$ cat src/rtl/nervous_shock_detector_mc_pkg.sv
// Shared definitions for the multi-channel nervous shock detector:
// level encodings and a constant-friendly ceil(log2) helper.
package nervous_shock_detector_mc_pkg;

  typedef enum logic [1:0] {
    LVL_NORMAL = 2'b00,
    LVL_MILD   = 2'b01,
    LVL_SEVERE = 2'b10,
    LVL_FAULT  = 2'b11
  } level_t;

  function automatic int clog2(input int value);
    int result;
    result = 0;
    for (int i = 0; i < 32; i++) begin
      if ((1 << result) < value) result = result + 1;
    end
    return result;
  endfunction

endpackage

$ cat src/rtl/nervous_shock_detector_mc_shock_channel.sv
// One detector channel: pattern matcher, sliding match window, stuck-high
// fault detection, registered severity level and sticky alarm.
module shock_channel
  import nervous_shock_detector_mc_pkg::*;
#(
  parameter int                     PATTERN_LEN = 3,
  parameter logic [PATTERN_LEN-1:0] PATTERN     = 3'b100,
  parameter int                     WINDOW      = 8,
  parameter int                     MILD_TH     = 1,
  parameter int                     SEVERE_TH   = 3,
  parameter int                     STUCK_LEN   = 6
) (
  input  logic       clock,
  input  logic       reset_n,
  input  logic       sample_valid,
  input  logic       sample,
  input  logic       clear_alarm,
  output logic [1:0] level,
  output logic       alarm
);

  localparam int CW = clog2(WINDOW + 1);
  localparam int FW = clog2(PATTERN_LEN);
  localparam int SW = clog2(STUCK_LEN + 1);

  localparam logic [FW-1:0] FILL_FULL  = FW'(PATTERN_LEN - 1);
  localparam logic [CW-1:0] MILD_CNT   = CW'(MILD_TH);
  localparam logic [CW-1:0] SEVERE_CNT = CW'(SEVERE_TH);
  localparam logic [SW-1:0] STUCK_MAX  = SW'(STUCK_LEN);

  logic [PATTERN_LEN-2:0] hist;
  logic [FW-1:0]          fill;
  logic [WINDOW-1:0]      win;
  logic [CW-1:0]          count;
  logic [SW-1:0]          stuck;

  logic [PATTERN_LEN-1:0] cand;
  logic                   match;
  logic [CW-1:0]          count_nxt;
  logic [SW-1:0]          stuck_nxt;
  level_t                 level_nxt;
  logic                   alarm_nxt;

  // The fill gate keeps reset-zeroed history from forming a false match.
  always_comb begin
    cand      = {hist, sample};
    match     = (fill == FILL_FULL) && (cand == PATTERN);
    count_nxt = count + CW'(match) - CW'(win[WINDOW-1]);

    stuck_nxt = '0;
    if (sample) stuck_nxt = (stuck == STUCK_MAX) ? stuck : stuck + 1'b1;

    level_nxt = LVL_NORMAL;
    if (stuck_nxt == STUCK_MAX)       level_nxt = LVL_FAULT;
    else if (count_nxt >= SEVERE_CNT) level_nxt = LVL_SEVERE;
    else if (count_nxt >= MILD_CNT)   level_nxt = LVL_MILD;

    alarm_nxt = alarm;
    if (clear_alarm) alarm_nxt = 1'b0;
    if (sample_valid && level_nxt[1]) alarm_nxt = 1'b1;
  end

  always_ff @(posedge clock or negedge reset_n) begin
    if (!reset_n) begin
      hist  <= '0;
      fill  <= '0;
      win   <= '0;
      count <= '0;
      stuck <= '0;
      level <= LVL_NORMAL;
      alarm <= 1'b0;
    end else begin
      if (sample_valid) begin
        hist  <= cand[PATTERN_LEN-2:0];
        if (fill != FILL_FULL) fill <= fill + 1'b1;
        win   <= {win[WINDOW-2:0], match};
        count <= count_nxt;
        stuck <= stuck_nxt;
        level <= level_nxt;
      end
      alarm <= alarm_nxt;
    end
  end

endmodule

$ cat src/rtl/nervous_shock_detector_mc.sv
// Multi-channel nervous shock detector: one shock_channel per sensor plus a
// combinational worst-channel aggregator over the registered levels.
module nervous_shock_detector_mc
  import nervous_shock_detector_mc_pkg::*;
#(
  parameter int                     CHANNELS    = 4,
  parameter int                     PATTERN_LEN = 3,
  parameter logic [PATTERN_LEN-1:0] PATTERN     = 3'b100,
  parameter int                     WINDOW      = 8,
  parameter int                     MILD_TH     = 1,
  parameter int                     SEVERE_TH   = 3,
  parameter int                     STUCK_LEN   = 6,
  parameter int                     IW          = (CHANNELS > 1) ? clog2(CHANNELS) : 1
) (
  input  logic                  clock,
  input  logic                  reset_n,
  input  logic                  sampleValid,
  input  logic [CHANNELS-1:0]   inputdata,
  input  logic [CHANNELS-1:0]   clearAlarm,
  output logic [2*CHANNELS-1:0] nervousAbnormality,
  output logic [CHANNELS-1:0]   alarmLatched,
  output logic [1:0]            worstLevel,
  output logic [IW-1:0]         worstChannel
);

  logic [1:0] levels [CHANNELS];

  for (genvar i = 0; i < CHANNELS; i++) begin : g_channel
    shock_channel #(
      .PATTERN_LEN (PATTERN_LEN),
      .PATTERN     (PATTERN),
      .WINDOW      (WINDOW),
      .MILD_TH     (MILD_TH),
      .SEVERE_TH   (SEVERE_TH),
      .STUCK_LEN   (STUCK_LEN)
    ) u_channel (
      .clock        (clock),
      .reset_n      (reset_n),
      .sample_valid (sampleValid),
      .sample       (inputdata[i]),
      .clear_alarm  (clearAlarm[i]),
      .level        (levels[i]),
      .alarm        (alarmLatched[i])
    );
    assign nervousAbnormality[2*i+1:2*i] = levels[i];
  end

  // Strict greater-than keeps the lowest index among equally bad channels.
  always_comb begin
    worstLevel   = LVL_NORMAL;
    worstChannel = '0;
    for (int i = 0; i < CHANNELS; i++) begin
      if (levels[i] > worstLevel) begin
        worstLevel   = levels[i];
        worstChannel = IW'(i);
      end
    end
  end

endmodule
$ cat config.mk
export PLATFORM = ihp-sg13g2
export DESIGN_NAME = nervous_shock_detector_mc
export DESIGN_NICKNAME = d
export VERILOG_FILES = /design/src/rtl/nervous_shock_detector_mc_pkg.sv /design/src/rtl/nervous_shock_detector_mc_shock_channel.sv /design/src/rtl/nervous_shock_detector_mc.sv
export SDC_FILE = /design/constraint.sdc
export NUM_CORES = 1
export LEC_CHECK = 0
export BUFFER_PORTS_ARGS = -buffer_cell sg13g2_buf_4
export CORE_ASPECT_RATIO = 0.9
export CORE_MARGIN = 30
export CORE_UTILIZATION = 30
export CTS_BUF_LIST = sg13g2_buf_8
export DETAILED_ROUTE_END_ITERATION = 12
export SETUP_SLACK_MARGIN = 0.15
export SYNTH_ARGS = -nofsm -noshare
export SYNTH_HDL_FRONTEND = slang
export SYNTH_SLANG_ARGS = --single-unit
$ cat constraint.sdc
create_clock -name clock -period 1 [get_ports clock]
set_input_delay 0.15 -clock clock [delete_from_list [all_inputs] [get_ports clock]]
set_output_delay 0.15 -clock clock [all_outputs]
set_load 0.1 [all_outputs]
$ cat ihp-sg13g2_excerpts/config.mk
# Excerpt of ihp-sg13g2/config.mk
# The design's config.mk overrides what is set with ?=.
export DONT_USE_CELLS += \
sg13g2_lgcp_1 \
sg13g2_sighold \
sg13g2_slgcp_1 \
sg13g2_dfrbp_2
export CORE_MARGIN ?= 17.5
export PLACE_DENSITY ?= 0.65
export MIN_ROUTING_LAYER    ?= Metal2
export MAX_ROUTING_LAYER    ?= Metal5
$ cat ihp-sg13g2_excerpts/tech.lef
# Excerpt of ihp-sg13g2/lef/sg13g2_tech.lef
LAYER Metal1
  TYPE ROUTING ;
  DIRECTION HORIZONTAL ;
  PITCH 0.42 ;
  WIDTH 0.16 ;
END Metal1
LAYER Metal2
  TYPE ROUTING ;
  DIRECTION VERTICAL ;
  PITCH 0.48 ;
  WIDTH 0.20 ;
END Metal2
LAYER Metal3
  TYPE ROUTING ;
  DIRECTION HORIZONTAL ;
  PITCH 0.42 ;
  WIDTH 0.20 ;
END Metal3
LAYER Metal4
  TYPE ROUTING ;
  DIRECTION VERTICAL ;
  PITCH 0.48 ;
  WIDTH 0.20 ;
END Metal4
LAYER Metal5
  TYPE ROUTING ;
  DIRECTION HORIZONTAL ;
  PITCH 0.42 ;
  WIDTH 0.20 ;
END Metal5
# Excerpt of ihp-sg13g2/lef/sg13g2_stdcell.lef
SITE CoreSite
  CLASS CORE ;
  SIZE 0.48 BY 3.78 ;
END CoreSite
$ cat ihp-sg13g2_excerpts/setRC.tcl
# Excerpt of ihp-sg13g2/setRC.tcl
# Resistance in kohm and capacitance in pF, per um of wire. Final timing uses extracted values instead.
set_layer_rc -layer Metal2 -resistance 2.53519E-03 -capacitance 1.69121E-04
set_layer_rc -layer Metal3 -resistance 1.54329E-03 -capacitance 1.82832E-04
set_layer_rc -layer Metal4 -resistance 6.31424E-04 -capacitance 1.66454E-04
set_layer_rc -layer Metal5 -resistance 6.84051E-04 -capacitance 8.57431E-05
set_wire_rc -signal -resistance 2.07259E-03 -capacitance 1.73072E-04
set_wire_rc -clock -resistance 2.48603E-03 -capacitance 1.44812E-04
$ cat ihp-sg13g2_excerpts/cells.lib
/* An excerpt, not the whole library; the values are those that the flow read. It holds, for a
   selection of cell families, the type with the most total area after synthesis of run 1. Some
   cells of the worst setup path after synthesis of run 1 are included. Delay tables are given for
   some arcs of that path, cut to the rows and columns near its slews and loads. Of an arc's
   conditions, only those that set its delay on the path are kept. Further tables are examples, with
   their first few index points only. Everything else is left out. */
/* ihp-sg13g2/lib/sg13g2_stdcell_typ_1p20V_25C.lib */
library (sg13g2_stdcell_typ_1p20V_25C) {
  delay_model : table_lookup;
  capacitive_load_unit (1,pf);
  leakage_power_unit : "1pW";
  time_unit : "1ns";
  voltage_unit : "1V";
  nom_temperature : 25;
  nom_voltage : 1.2;
  operating_conditions (sg13g2_stdcell_typ_1p20V_25C) {
    process : 1;
    temperature : 25;
    voltage : 1.2;
  }
  lu_table_template (TIMING_DELAY_7x7ds1) {
    variable_1 : input_net_transition;
    variable_2 : total_output_net_capacitance;
  }
  power_lut_template (passive_POWER_7x1ds1) {
    variable_1 : input_transition_time;
  }
  cell (sg13g2_a21oi_1) {
    area : 9.072;
    pin (Y) {
      direction : "output";
      function : "!((A1*A2)+B1)";
      timing () {
        related_pin : "A2";
        timing_sense : negative_unate;
        timing_type : combinational;
        cell_fall (TIMING_DELAY_7x7ds1) {
          index_1 ("0.0186, 0.0966");
          index_2 ("0.001, 0.0234");
          values ( \
            "0.0437264, 0.138243", \
            "0.0725252, 0.175583" \
          );
        }
      }
    }
    pin (A1) {
      direction : "input";
      capacitance : 0.00301392;
    }
    pin (A2) {
      direction : "input";
      capacitance : 0.00304949;
    }
    pin (B1) {
      direction : "input";
      capacitance : 0.00287829;
    }
  }
  cell (sg13g2_a22oi_1) {
    area : 10.8486;
    pin (Y) {
      direction : "output";
      function : "!((A1*A2)+(B1*B2))";
      timing () {
        related_pin : "A2";
        timing_sense : negative_unate;
        timing_type : combinational;
        when : "(A1 * B1)";
        cell_fall (TIMING_DELAY_7x7ds1) {
          index_1 ("0.0966, 0.174");
          index_2 ("0.001, 0.0234");
          values ( \
            "0.0785711, 0.180684", \
            "0.0991092, 0.213344" \
          );
        }
      }
    }
    pin (A1) {
      direction : "input";
      capacitance : 0.00310361;
    }
    pin (A2) {
      direction : "input";
      capacitance : 0.00309569;
    }
    pin (B1) {
      direction : "input";
      capacitance : 0.00303787;
    }
    pin (B2) {
      direction : "input";
      capacitance : 0.00301539;
    }
  }
  cell (sg13g2_buf_2) {
    area : 9.072;
    pin (X) {
      direction : "output";
      function : "A";
      timing () {
        related_pin : "A";
        timing_sense : positive_unate;
        timing_type : combinational;
        cell_rise (TIMING_DELAY_7x7ds1) {
          index_1 ("0.3294, 0.6408");
          index_2 ("0.001, 0.0468");
          values ( \
            "0.152792, 0.229717", \
            "0.200937, 0.287749" \
          );
        }
      }
    }
    pin (A) {
      direction : "input";
      capacitance : 0.00261926;
    }
  }
  cell (sg13g2_dfrbpq_1) {
    area : 48.9888;
    cell_leakage_power : 510.516;
    pin (Q) {
      direction : "output";
      function : "IQ";
      timing () {
        related_pin : "CLK";
        timing_sense : non_unate;
        timing_type : rising_edge;
        cell_rise (TIMING_DELAY_7x7ds1) {
          index_1 ("0.0186, 0.0966");
          index_2 ("0.039, 0.0648, 0.108");
          values ( \
            "0.264872, 0.336742, 0.456284", \
            "0.303134, 0.374646, 0.494267" \
          );
        }
      }
    }
    pin (CLK) {
      direction : "input";
      capacitance : 0.00276968;
      internal_power () {
        rise_power (passive_POWER_7x1ds1) {
          index_1 ("0.0186, 0.0966");
          values ( \
            "0.0110468, 0.0106605" \
          );
        }
      }
    }
    pin (D) {
      direction : "input";
      capacitance : 0.00141962;
    }
    pin (RESET_B) {
      direction : "input";
      capacitance : 0.00508666;
    }
    ff (IQ,IQN) {
      clear : "RESET_B'";
      clocked_on : "CLK";
      next_state : "D";
    }
  }
  cell (sg13g2_mux2_1) {
    area : 18.144;
    cell_leakage_power : 246.339;
    pin (X) {
      direction : "output";
      function : "(!S*A0)+(S*A1)";
    }
    pin (A0) {
      direction : "input";
      capacitance : 0.00278055;
    }
    pin (A1) {
      direction : "input";
      capacitance : 0.00288461;
    }
    pin (S) {
      direction : "input";
      capacitance : 0.00505031;
    }
  }
  cell (sg13g2_nand2b_1) {
    area : 9.072;
    pin (Y) {
      direction : "output";
      function : "!(!A_N*B)";
      timing () {
        related_pin : "A_N";
        timing_sense : positive_unate;
        timing_type : combinational;
        cell_rise (TIMING_DELAY_7x7ds1) {
          index_1 ("0.0186, 0.0966, 0.174");
          index_2 ("0.001, 0.0234, 0.039");
          values ( \
            "0.0520899, 0.117563, 0.161084", \
            "0.0854411, 0.151485, 0.195193", \
            "0.106475, 0.173123, 0.216762" \
          );
        }
      }
    }
    pin (A_N) {
      direction : "input";
      capacitance : 0.00224218;
    }
    pin (B) {
      direction : "input";
      capacitance : 0.00302537;
    }
  }
  cell (sg13g2_o21ai_1) {
    area : 9.072;
    cell_leakage_power : 126.64;
    pin (Y) {
      direction : "output";
      function : "!((A1+A2)*B1)";
      timing () {
        related_pin : "A2";
        timing_sense : negative_unate;
        timing_type : combinational;
        cell_rise (TIMING_DELAY_7x7ds1) {
          index_1 ("0.0966, 0.174, 0.3294");
          index_2 ("0.039, 0.0648, 0.108");
          values ( \
            "0.359716, 0.537206, 0.834034", \
            "0.394957, 0.572486, 0.869307", \
            "0.466028, 0.646014, 0.942668" \
          );
        }
      }
    }
    pin (A1) {
      direction : "input";
      capacitance : 0.00337155;
    }
    pin (A2) {
      direction : "input";
      capacitance : 0.0033406;
    }
    pin (B1) {
      direction : "input";
      capacitance : 0.00320963;
    }
  }
}
# Cells and area after synthesis of run 1, for the excerpt's cell types
# synth_cells_by_type
cell	n	area_um2
dfrbpq_1	88	4311.0
mux2_1	37	671.3
o21ai_1	48	435.5
nand2b_1	20	181.4
a21oi_1	18	163.3
buf_2	9	81.6
a22oi_1	7	75.9
types not in the excerpt (23)	208	2039.4
total	435	7959.5

# Cell delays on the worst setup path before layout of run 1
# OpenSTA, ideal clock, no wires.
# synth_path_start
path_type	register to output
launch_clk_at_ns	0.0000
# synth_path_arcs
cell	pins	edge_in_out	input_slew_ns	load_cap_pF	arc_delay_ns	t_out_ns
dfrbpq_1	CLK -> Q	rise -> rise	0.0000	0.1027	0.4325	0.4325
buf_2	A -> X	rise -> rise	0.4209	0.0265	0.2114	0.6438
nand2b_1	A_N -> Y	rise -> rise	0.0758	0.0031	0.0827	0.7265
a21oi_1	A2 -> Y	rise -> fall	0.0387	0.0028	0.0589	0.7855
a21oi_1	B1 -> Y	fall -> rise	0.1060	0.0165	0.1731	0.9586
a22oi_1	A2 -> Y	rise -> fall	0.1686	0.0032	0.1086	1.0671
o21ai_1	A2 -> Y	fall -> rise	0.1225	0.1000	0.7909	1.8580
# synth_path_end
arrival_ns	1.8580
t_required_ns	0.8500
setup_slack_ns	-1.0080

==> results of run 1 <==
-- layout by cell type (no fill, tap or decap), types with 3 or more instances in the layout --
cell type and n:
a21o_1 8, a21oi_1 15, a21oi_2 3, a221oi_1 3, a22oi_1 7, and2_1 13
and3_1 5, buf_1 70, buf_2 23, buf_4 22, buf_8 37, dfrbpq_1 77
dfrbpq_2 11, inv_1 34, mux2_1 37, nand2_1 35, nand2_2 3, nand2b_1 18
nand3b_1 4, nand4_1 7, nor2_1 11, nor2_2 4, nor2b_1 5, nor3_1 9
nor3_2 9, nor4_2 8, o21ai_1 48, or2_1 5, or3_1 3, xnor2_1 23
xor2_1 6
-- worst min path at each step --
| stage | end | slack (ns) |
|---|---|---|
| floorplan | g_channel[0].u_channel.alarm | 0.25 |
| global placement | g_channel[2].u_channel.alarm | 0.28 |
| detailed placement | g_channel[0].u_channel.win[7] | 0.28 |
| CTS | g_channel[2].u_channel.alarm | 0.12 |
| global route | g_channel[3].u_channel.alarm | 0.11 |
| finish | g_channel[1].u_channel.alarm | 0.13 |
-- state kept, by name, indices dropped and copies added, names as in the netlist --
signal,count
g_channel.u_channel.win,32
g_channel.u_channel.count,16
g_channel.u_channel.stuck,12
g_channel.u_channel.fill,8
g_channel.u_channel.hist,8
g_channel.u_channel.level,8
g_channel.u_channel.alarm,4
-- power groups by stage --
stage          logic (mW)  registers, mW  clock network (mW)
6_report             4.35           6.59                2.20
5_1_grt              4.68           6.68                2.38
4_1_cts              4.24           6.58                2.25
3_5_place_dp         3.77           6.63                   0
3_3_place_gp         3.68           6.59                   0
2_1_floorplan        2.41           6.93                   0
-- cell type report --
type | count | area [um2]
Clock buffer | 17 | 401
Clock inverter | 14 | 76.2
Fill cell | 1595 | 15900
Inverter | 20 | 109
Multi-Input combinational cell | 298 | 3460
Sequential cell | 88 | 4330
Timing Repair Buffer | 137 | 1600
-- metrics by stage --
| step | power, mW | util [%] | area, um2 |
|---|---|---|---|
| after floorplan | 9.33 | - | 8170 |
| after global placement | 10.3 | 34.7 | 9000 |
| after detailed placement | 10.4 | 34.7 | 9000 |
| after CTS | 13.1 | 37.9 | 9820 |
| after global routing | 13.7 | 38.5 | 9980 |
| final | 13.1 | 38.5 | 9980 |
-- layer usage --
| layer | GRT usage [%] | up-vias |
|---|---|---|
| Metal1 | - | 1838 |
| Metal2 | 9.20 | 1557 |
| Metal3 | 5.93 | 61 |
| Metal4 | 0 | 2 |
| Metal5 | 0 | - |
-- cells by family (layout without fill, tap and decap cells) --
group | Yosys count | in the layout | share of synthesized area [%]
and+or+nand+nor | 146 | 146 | 17.1
DFF | 88 | 88 | 54.2
AOI/OAI and AO/OA | 85 | 85 | 10.5
buffers and inverters | 49 | 188 | 4.31
muxes | 38 | 38 | 8.69
xor gates and xnor gates | 29 | 29 | 5.29
-- repair_timing --
item / in CTS / in global routing
setup buffers: 16 / 11
pin swaps: 27 / 22
gates resized for setup: 30 / 14
setup endpoints to repair: 36 / 38
-- worst max-delay path, delay by kind of cell (launching register included) --
kind	cells	cell delay, ns
AOI/OAI and AO/OA	4	0.39
buffers and inverters	2	0.21
DFF	1	0.21
and+or+nand+nor	1	0.08
==> out/summary.txt, run 1 <==
H-Tree Depth - 4
Share of post-route cells with drive strength above 1 - 22.1%
Highest routed metal layer - Metal5
# IOs - 27
DRT antenna net count - 0
WL per Instance - 23.3 um
Power density over cell area - 1320 nW/um2
Nets@finish - 573
Min cycle time layout - 1.27 ns
Chip width - 232 um
Cell variety after synth - 30
FF+latch count, synth - 88
Setup ws final - -0.265 ns
GPL Wtd Cong - 0.506
Hold Crit Start - clearAlarm[1]
Setup Slack @ Placement - -0.0733 ns
CP arrival - 1.12 ns
Max Slew Vio Count - 0
First-pass GRT wire length - 21.9 mm
RSZ-0062 raised after global routing - yes
Max-slew headroom - 90.9%
Combinational share of power - 33.1%
Post-synth top cells - dfrbpq_1 (88), o21ai_1 (48), nand2_1 (38)
Register area share after synthesis - 54.2%
Mapped cell area - 7960 um2
R2R depth - 6
CP Max Fanout - 5
# clock sinks - 88
Worst reg2reg endpoint - g_channel[0].u_channel.level[0]
Vias in the first global route - 3612
Largest net degree at the start of global routing - 17
Clk root buf - buf_8
Worst hold path depth - 3
All-layer global routing usage - 3.69%
DRT iter0 DRCs - 177
HP Class - primary input to flip-flop
Max-fanout violation count - 1
Largest cells by area after synthesis - dfrbpq_1 (54%), mux2_1 (8.4%), o21ai_1 (5.5%)
Leading cell type by number of instances after synthesis - dfrbpq_1
Non-filler cells, final - 574
CP dominant cell by count - a21oi_2
Hpwl dp - 10.1 mm
Placed cell count - 516
PortBufs - 26
Layout Area Growth over Synthesis - 25.3%
Max Buffers Root-to-Sink - 2
Wirelength, routed - 13.4 mm
Final hold violation count - 0
Post-synth top area cell - dfrbpq_1
Critical-path top delay cell - dfrbpq_2
Slowest cell delay on critical path - 0.21 ns
Clock Latency Late Sink - 0.23 ns
Leakage power - 1060 nW
Maximum VDD drop - 13300 uV
Worst path cell trace - nand2b_1, a21oi_2, a21oi_2, buf_1, o21ai_1, a21o_2, buf_8
Setup slack, reg-to-reg - 0.01 ns
Clock power frac - 16.7%
Failing checks - fanout limit, setup timing
Ys Warns - 1
CTS Hold Buffers Added - 0
Syn avg cell area - 18.3 um2
Setup Skew - 0.00468 ns
Num rows - 40
Worst hold margin - 0.128 ns
Die area - 49700 um2
TritonCTS clock tree - built
Sequential share of power - 50.1%
CP Launch Type - flip-flop
Wire length on Metal2 - 7.23 mm
Cells after Synth - 435
Internal - 9.24 mW
Net Switching - 3.89 mW
Worst-path clk slew - 0.03 ns
Drt first pass iters - 4
Initial antenna violation count - 0
R2r startpoint - g_channel[0].u_channel.fill[0]
N_taps - 0
Final setup violation count - 4
Post-Syn Nets - 446
Worst setup EP type - primary output
Primary FF master, synth - dfrbpq_1
Wire length on Metal4 - 275 um
Final worst path period share - 127%
Actual slew at the worst max-slew pin - 0.228 ns
Diodes inserted - 0
Crit path launch - g_channel[1].u_channel.level[1]
Crit Path Category - flip-flop to primary output
Starting Density - 30.7%
Worst Setup EP - worstChannel[1]
Via density - 6.02
Peak Freq - 0.790 GHz
DR WL Metal3 - 5.87 mm
DRC viols - 0
Synth top area share - 54.2%
Via count - 3458
Die Span Y - 215 um
Core region area - 25900 um2
Post-route setup TNS - -0.803 ns
GR Overflow Total - 0
CTS Buf Count - 17
CP Data Required Time - 0.85 ns
Max Cap Viol - 0
Status - complete, but fails checks
Sw Share - 29.6%
No activity file was read; power rests on OpenSTA's default activity.
==> run 2, diff against run 1 <==
Settings changed: CTS_CLUSTER_DIAMETER from default to 50.
Clock period 1 ns to 1.5 ns, I/O delays scaled along.
==> out/summary.txt, run 2 (synthesis gave the netlist of run 1 again) <==
Status - complete, but fails checks
Failing checks - fanout limit
CTS Hold Buffers Added - 0 (unchanged)
Layout Area Growth over Synthesis - 12.9%
H-Tree Depth - 4 (unchanged)
CTS Buf Count - 17 (unchanged)
Largest net degree at the start of global routing - 17 (unchanged)
DRT iter0 DRCs - 141 (-20%)
Die Span Y - 215 um (unchanged)
# IOs - 27 (unchanged)
All-layer global routing usage - 3.64% (-0.045 points)
Final worst path period share - 88.5%
CP Launch Type - flip-flop
GR Overflow Total - 0 (unchanged)
Power density over cell area - 926 nW/um2 (-30%)
CP Max Fanout - 5 (unchanged)
DRT antenna net count - 0 (unchanged)
Drt first pass iters - 4 (unchanged)
Clk root buf - buf_8
Max-fanout violation count - 1 (unchanged)
Num rows - 40 (unchanged)
Wire length on Metal2 - 6.78 mm (-6.3%)
PortBufs - 26 (unchanged)
Die area - 49700 um2 (unchanged)
N_taps - 0 (unchanged)
Post-route setup TNS - 0 ns (+0.803 ns)
Number of fill cells - 1629 (+2.1%)
Leakage power - 1110 nW (+4.6%)
Share of post-route cells with drive strength above 1 - 13.8% (-8.3 points)
DRC viols - 0 (unchanged)
WL per Instance - 25.8 um (+11%)
Final setup violation count - 0 (-4)
HP Class - primary input to flip-flop
Max Cap Viol - 0 (unchanged)
Max Buffers Root-to-Sink - 2 (unchanged)
Highest routed metal layer - Metal4
RSZ-0062 raised after global routing - yes
Most frequent cells in the layout - dfrbpq_1 (82), o21ai_1 (48), nand2_1 (37), mux2_1 (37), buf_1 (37)
Max FFs per register - 32 (unchanged)
First-pass GRT wire length - 20.9 mm (-4.4%)
Nets@finish - 507 (-12%)
Maximum VDD drop - 12700 uV (-4.5%)
Wirelength, routed - 13.1 mm (-2.1%)
Worst hold margin - 0.187 ns (+0.0586 ns)
Crit Path Category - flip-flop to primary output
CP arrival - 1.10 ns (-0.02 ns)
CP Data Required Time - 1.27 ns (+0.42 ns)
Chip width - 232 um (unchanged)
Setup Skew - 0.00508 ns (+0.000401 ns)
Initial antenna violation count - 0 (unchanged)
Actual slew at the worst max-slew pin - 0.239 ns (+0.0108 ns)
Peak Freq - 0.753 GHz
Largest registers - g_channel.u_channel.win (32), g_channel.u_channel.count (16), g_channel.u_channel.stuck (12)
Via density - 6.46 (+7.2%)
Wire length on Metal4 - 283 um (+2.9%)
# clock sinks - 88 (unchanged)
Most common cell after layout, fill and taps aside - dfrbpq_1
GPL Wtd Cong - 0.489 (-3.3%)
FF+latch area - 4320 um2 (-0.21%)
Clock Latency Late Sink - 0.23 ns (about the same)
TritonCTS clock tree - built
Via count - 3280 (-5.1%)
Multi-input logic area - 3330 um2 (-3.8%)
DR WL Metal3 - 6.06 mm (+3.2%)
Worst-path clk slew - 0.03 ns (about the same)
Core region area - 25900 um2 (unchanged)
Vias in the first global route - 3357 (-7.1%)
Diodes inserted - 0 (unchanged)
Reg with most FFs - g_channel.u_channel.win
Max Slew Vio Count - 0 (unchanged)
Final hold violation count - 0 (unchanged)
Worst setup EP type - primary output
Max-slew headroom - 90.5% (-0.43 points)
Starting Density - 30.7% (unchanged)
Min cycle time layout - 1.33 ns
Hpwl dp - 9.93 mm (-1.5%)
[run 2: per-layer routing]
layer	GRT usage [%]	vias to the layer above
Metal5	0	-
Metal4	0.00889	0
Metal3	6.07	72
Metal2	8.80	1510
Metal1	-	1698
[run 2: final timing paths]
check	from	endpoint	slack [ns]	depth (start not counted)
min	inputdata[0]	g_channel[0].u_channel.stuck[0]	0.19	3
min in group asynchronous	reset_n	g_channel[0].u_channel.level[1]	0.21	1
max reg2reg	g_channel[2].u_channel.fill[0]	g_channel[2].u_channel.level[0]	0.34	6
min reg2reg	g_channel[3].u_channel.count[0]	g_channel[3].u_channel.count[0]	0.29	1
max in group asynchronous	reset_n	g_channel[2].u_channel.win[0]	0.80	3
max	g_channel[1].u_channel.level[1]	worstLevel[0]	0.17	6
[run 2: report_power, final]
part           switching [mW]  internal, mW
clock network           0.628         0.853
logic                    1.46         0.925
registers               0.420          4.04
[run 2: critical path, stage by stage, from the launching register on]
cell      delay [ns]
dfrbpq_2        0.20
nand2b_1        0.08
a21oi_2         0.06
a21oi_2         0.11
a22oi_1         0.09
o21ai_1         0.17
buf_8           0.16
[run 2: what timing repair did]
action	4_1_cts	5_1_grt
resized for setup	5	2
setup buffers	4	3
pin swaps	4	7
endpoints found under the setup margin	3	3
[run 2: final cells by class]
class / count / share of cell area (%)
Timing Repair Buffer: 71 / 8.36
Clock buffer: 17 / 4.46
Multi-Input combinational cell: 298 / 37.0
Inverter: 20 / 1.21
Sequential cell: 88 / 48.1
Clock inverter: 14 / 0.848
[run 2: through the flow]
stage	instances	setup slack [ns]	utilization, %	power [mW]	cell area, um2
global route	508	0.0748	34.7	8.69	8990
detailed placement	470	0.321	32.5	6.76	8420
global placement	470	0.345	32.5	6.68	8420
finish	508	0.172	34.7	8.32	8990
CTS	505	0.151	34.6	8.36	8960
floorplan	435	-0.305	-	6.18	8020
==> run 3, diff against run 2 <==
Settings changed: CORE_UTILIZATION 30 to 55, PLACE_DENSITY from default to 0.76.
==> out/summary.txt, run 3 (synthesis gave the netlist of run 1 again) <==
Final hold violation count - 0 (unchanged)
Worst-path clk slew - 0.03 ns (about the same)
Setup slack, reg-to-reg - 0.29 ns (-0.05 ns)
Final worst path period share - 88.1% (-0.41 points)
DRT iter0 DRCs - 170 (+21%)
Die Span Y - 174 um (-19%)
Actual slew at the worst max-slew pin - 0.340 ns (+0.101 ns)
Most frequent cells in the layout - dfrbpq_1 (83), o21ai_1 (48), buf_1 (40)
Largest net degree at the start of global routing - 17 (unchanged)
Core region area - 14300 um2 (-45%)
H-Tree Depth - 4 (unchanged)
WL per Instance - 23.8 um (-7.8%)
First-pass GRT wire length - 19.6 mm (-6.4%)
Hpwl dp - 9.14 mm (-7.9%)
CTS Buf Count - 17 (unchanged)
Worst reg2reg endpoint - g_channel[2].u_channel.alarm
Initial antenna violation count - 0 (unchanged)
CTS Hold Buffers Added - 0 (unchanged)
GR Overflow Total - 0 (unchanged)
Number of fill cells - 699 (-57%)
Worst Hold Endpoint - g_channel[1].u_channel.stuck[2]
Final setup violation count - 0 (unchanged)
Share of post-route cells with drive strength above 1 - 13.0% (-0.81 points)
TritonCTS clock tree - built
Reg with most FFs - g_channel.u_channel.win
R2R depth - 5 (-1)
PortBufs - 26 (unchanged)
Max-fanout violation count - 1 (unchanged)
Min cycle time layout - 1.32 ns (-0.00615 ns)
DRC viols - 0 (unchanged)
CP Data Required Time - 1.27 ns (about the same)
N_taps - 0 (unchanged)
R2r startpoint - g_channel[2].u_channel.hist[0]
Maximum VDD drop - 10800 uV (-14%)
Setup ws final - 0.178 ns (+0.00615 ns)
Die area - 32500 um2 (-35%)
Failing checks - fanout limit
Max Buffers Root-to-Sink - 2 (unchanged)
Leakage power - 393 nW (-65%)
Clock Latency Late Sink - 0.23 ns (about the same)
RSZ-0062 raised after global routing - yes
Total power - 8.26 mW (-0.76%)
Layout Area Growth over Synthesis - 12.9% (about the same)
Via density - 6.28 (-2.7%)
Max Slew Vio Count - 0 (unchanged)
Max FFs per register - 32 (unchanged)
DR WL Metal3 - 5.44 mm (-10%)
Num rows - 30 (-25%)
DRT antenna net count - 0 (unchanged)
Setup Skew - 0.00527 ns (+0.000189 ns)
Fin util - 62.8% (+28 points)
Via count - 3197 (-2.5%)
Max-slew headroom - 86.4% (-4.0 points)
Most common cell after layout, fill and taps aside - dfrbpq_1
GPL Wtd Cong - 0.500 (+2.3%)
Hold Crit Start - inputdata[1]
Peak Freq - 0.757 GHz (+0.46%)
Wire length on Metal4 - 357 um (+26%)
Wirelength, routed - 12.1 mm (-7.6%)
Drt first pass iters - 4 (unchanged)
HP Class - primary input to flip-flop
Starting Density - 55.6% (+25 points)
Clk root buf - buf_8
Setup Slack @ Placement - 0.274 ns (-0.0467 ns)
# clock sinks - 88 (unchanged)
Diodes inserted - 0 (unchanged)
Nets@finish - 507 (unchanged)
FF+latch area - 4320 um2 (about the same)
Wire length on Metal2 - 6.32 mm (-6.8%)
CP arrival - 1.10 ns (about the same)
Placed cell count - 472 (+0.43%)
Non-filler cells, final - 509 (+0.20%)
CP Max Fanout - 5 (unchanged)
# IOs - 27 (unchanged)
Status - complete, but fails checks
CP Launch Type - flip-flop
Max Cap Viol - 0 (unchanged)
Crit Path Category - flip-flop to primary output
Largest registers - g_channel.u_channel.win (32), g_channel.u_channel.count (16), g_channel.u_channel.stuck (12)
Vias in the first global route - 3236 (-3.6%)
All-layer global routing usage - 5.15% (+1.5 points)
Chip width - 187 um (-19%)
Power density over cell area - 919 nW/um2 (-0.74%)
Worst setup EP type - primary output
Multi-input logic area - 3330 um2 (unchanged)
Worst hold path depth - 3 (unchanged)
[run 3: metrics by stage]
stage / hold WS, ns / area [um2] / setup TNS, ns
5_1_grt: 0.183 / 8990 / 0
6_report: 0.199 / 8990 / 0
4_1_cts: 0.185 / 8980 / 0
3_3_place_gp: 0.283 / 8430 / 0
2_1_floorplan: 0.265 / 8020 / -0.320
3_5_place_dp: 0.283 / 8430 / 0
[run 3: final cells by class]
cell class                 count  area share (%)
multi-input combinational    298            37.0
timing repair buffer          71            8.30
inverter                      20            1.21
clock buffer                  17            4.46
clock inverter                15           0.909
sequential                    88            48.1
[run 3: per-layer routing]
metal	part of all wire (%)	up-vias	GRT usage, %
Metal1	-	1695	-
Metal2	52	1420	13.0
Metal3	45	82	8.03
Metal4	2.9	0	0.0941
Metal5	0	-	0
[run 3: critical path, stage by stage (launching register included)]
cell and delay (ns):
dfrbpq_2 0.20, or2_1 0.15, buf_1 0.08, buf_1 0.08, a221oi_1 0.14, o21ai_1 0.10, buf_8 0.13
[run 3: what timing repair did]
action / CTS / global route
setup endpoints to repair: 3 / 3
pin swaps: 4 / 4
hold endpoints to repair: 0 / 0
cloned: 0 / 0
gates resized for setup: 4 / 1
setup buffers: 4 / 1
[run 3: how the worst max path moves through the flow]
stage / from / to / slack, ns / cells after the start
floorplan: g_channel[1].u_channel.level[1] / worstLevel[0] / -0.30 / 6
global placement: g_channel[0].u_channel.level[1] / worstChannel[1] / 0.35 / 6
detailed placement: g_channel[0].u_channel.level[1] / worstChannel[1] / 0.27 / 6
CTS: g_channel[0].u_channel.level[1] / worstChannel[0] / 0.15 / 6
global route: g_channel[0].u_channel.level[1] / worstChannel[0] / 0.09 / 6
finish: g_channel[0].u_channel.level[1] / worstLevel[0] / 0.18 / 6
[run 3: where the power goes]
| group | internal (mW) | switching (mW) |
|---|---|---|
| registers | 4.04 | 0.407 |
| logic | 0.917 | 1.43 |
| clock network | 0.855 | 0.616 |
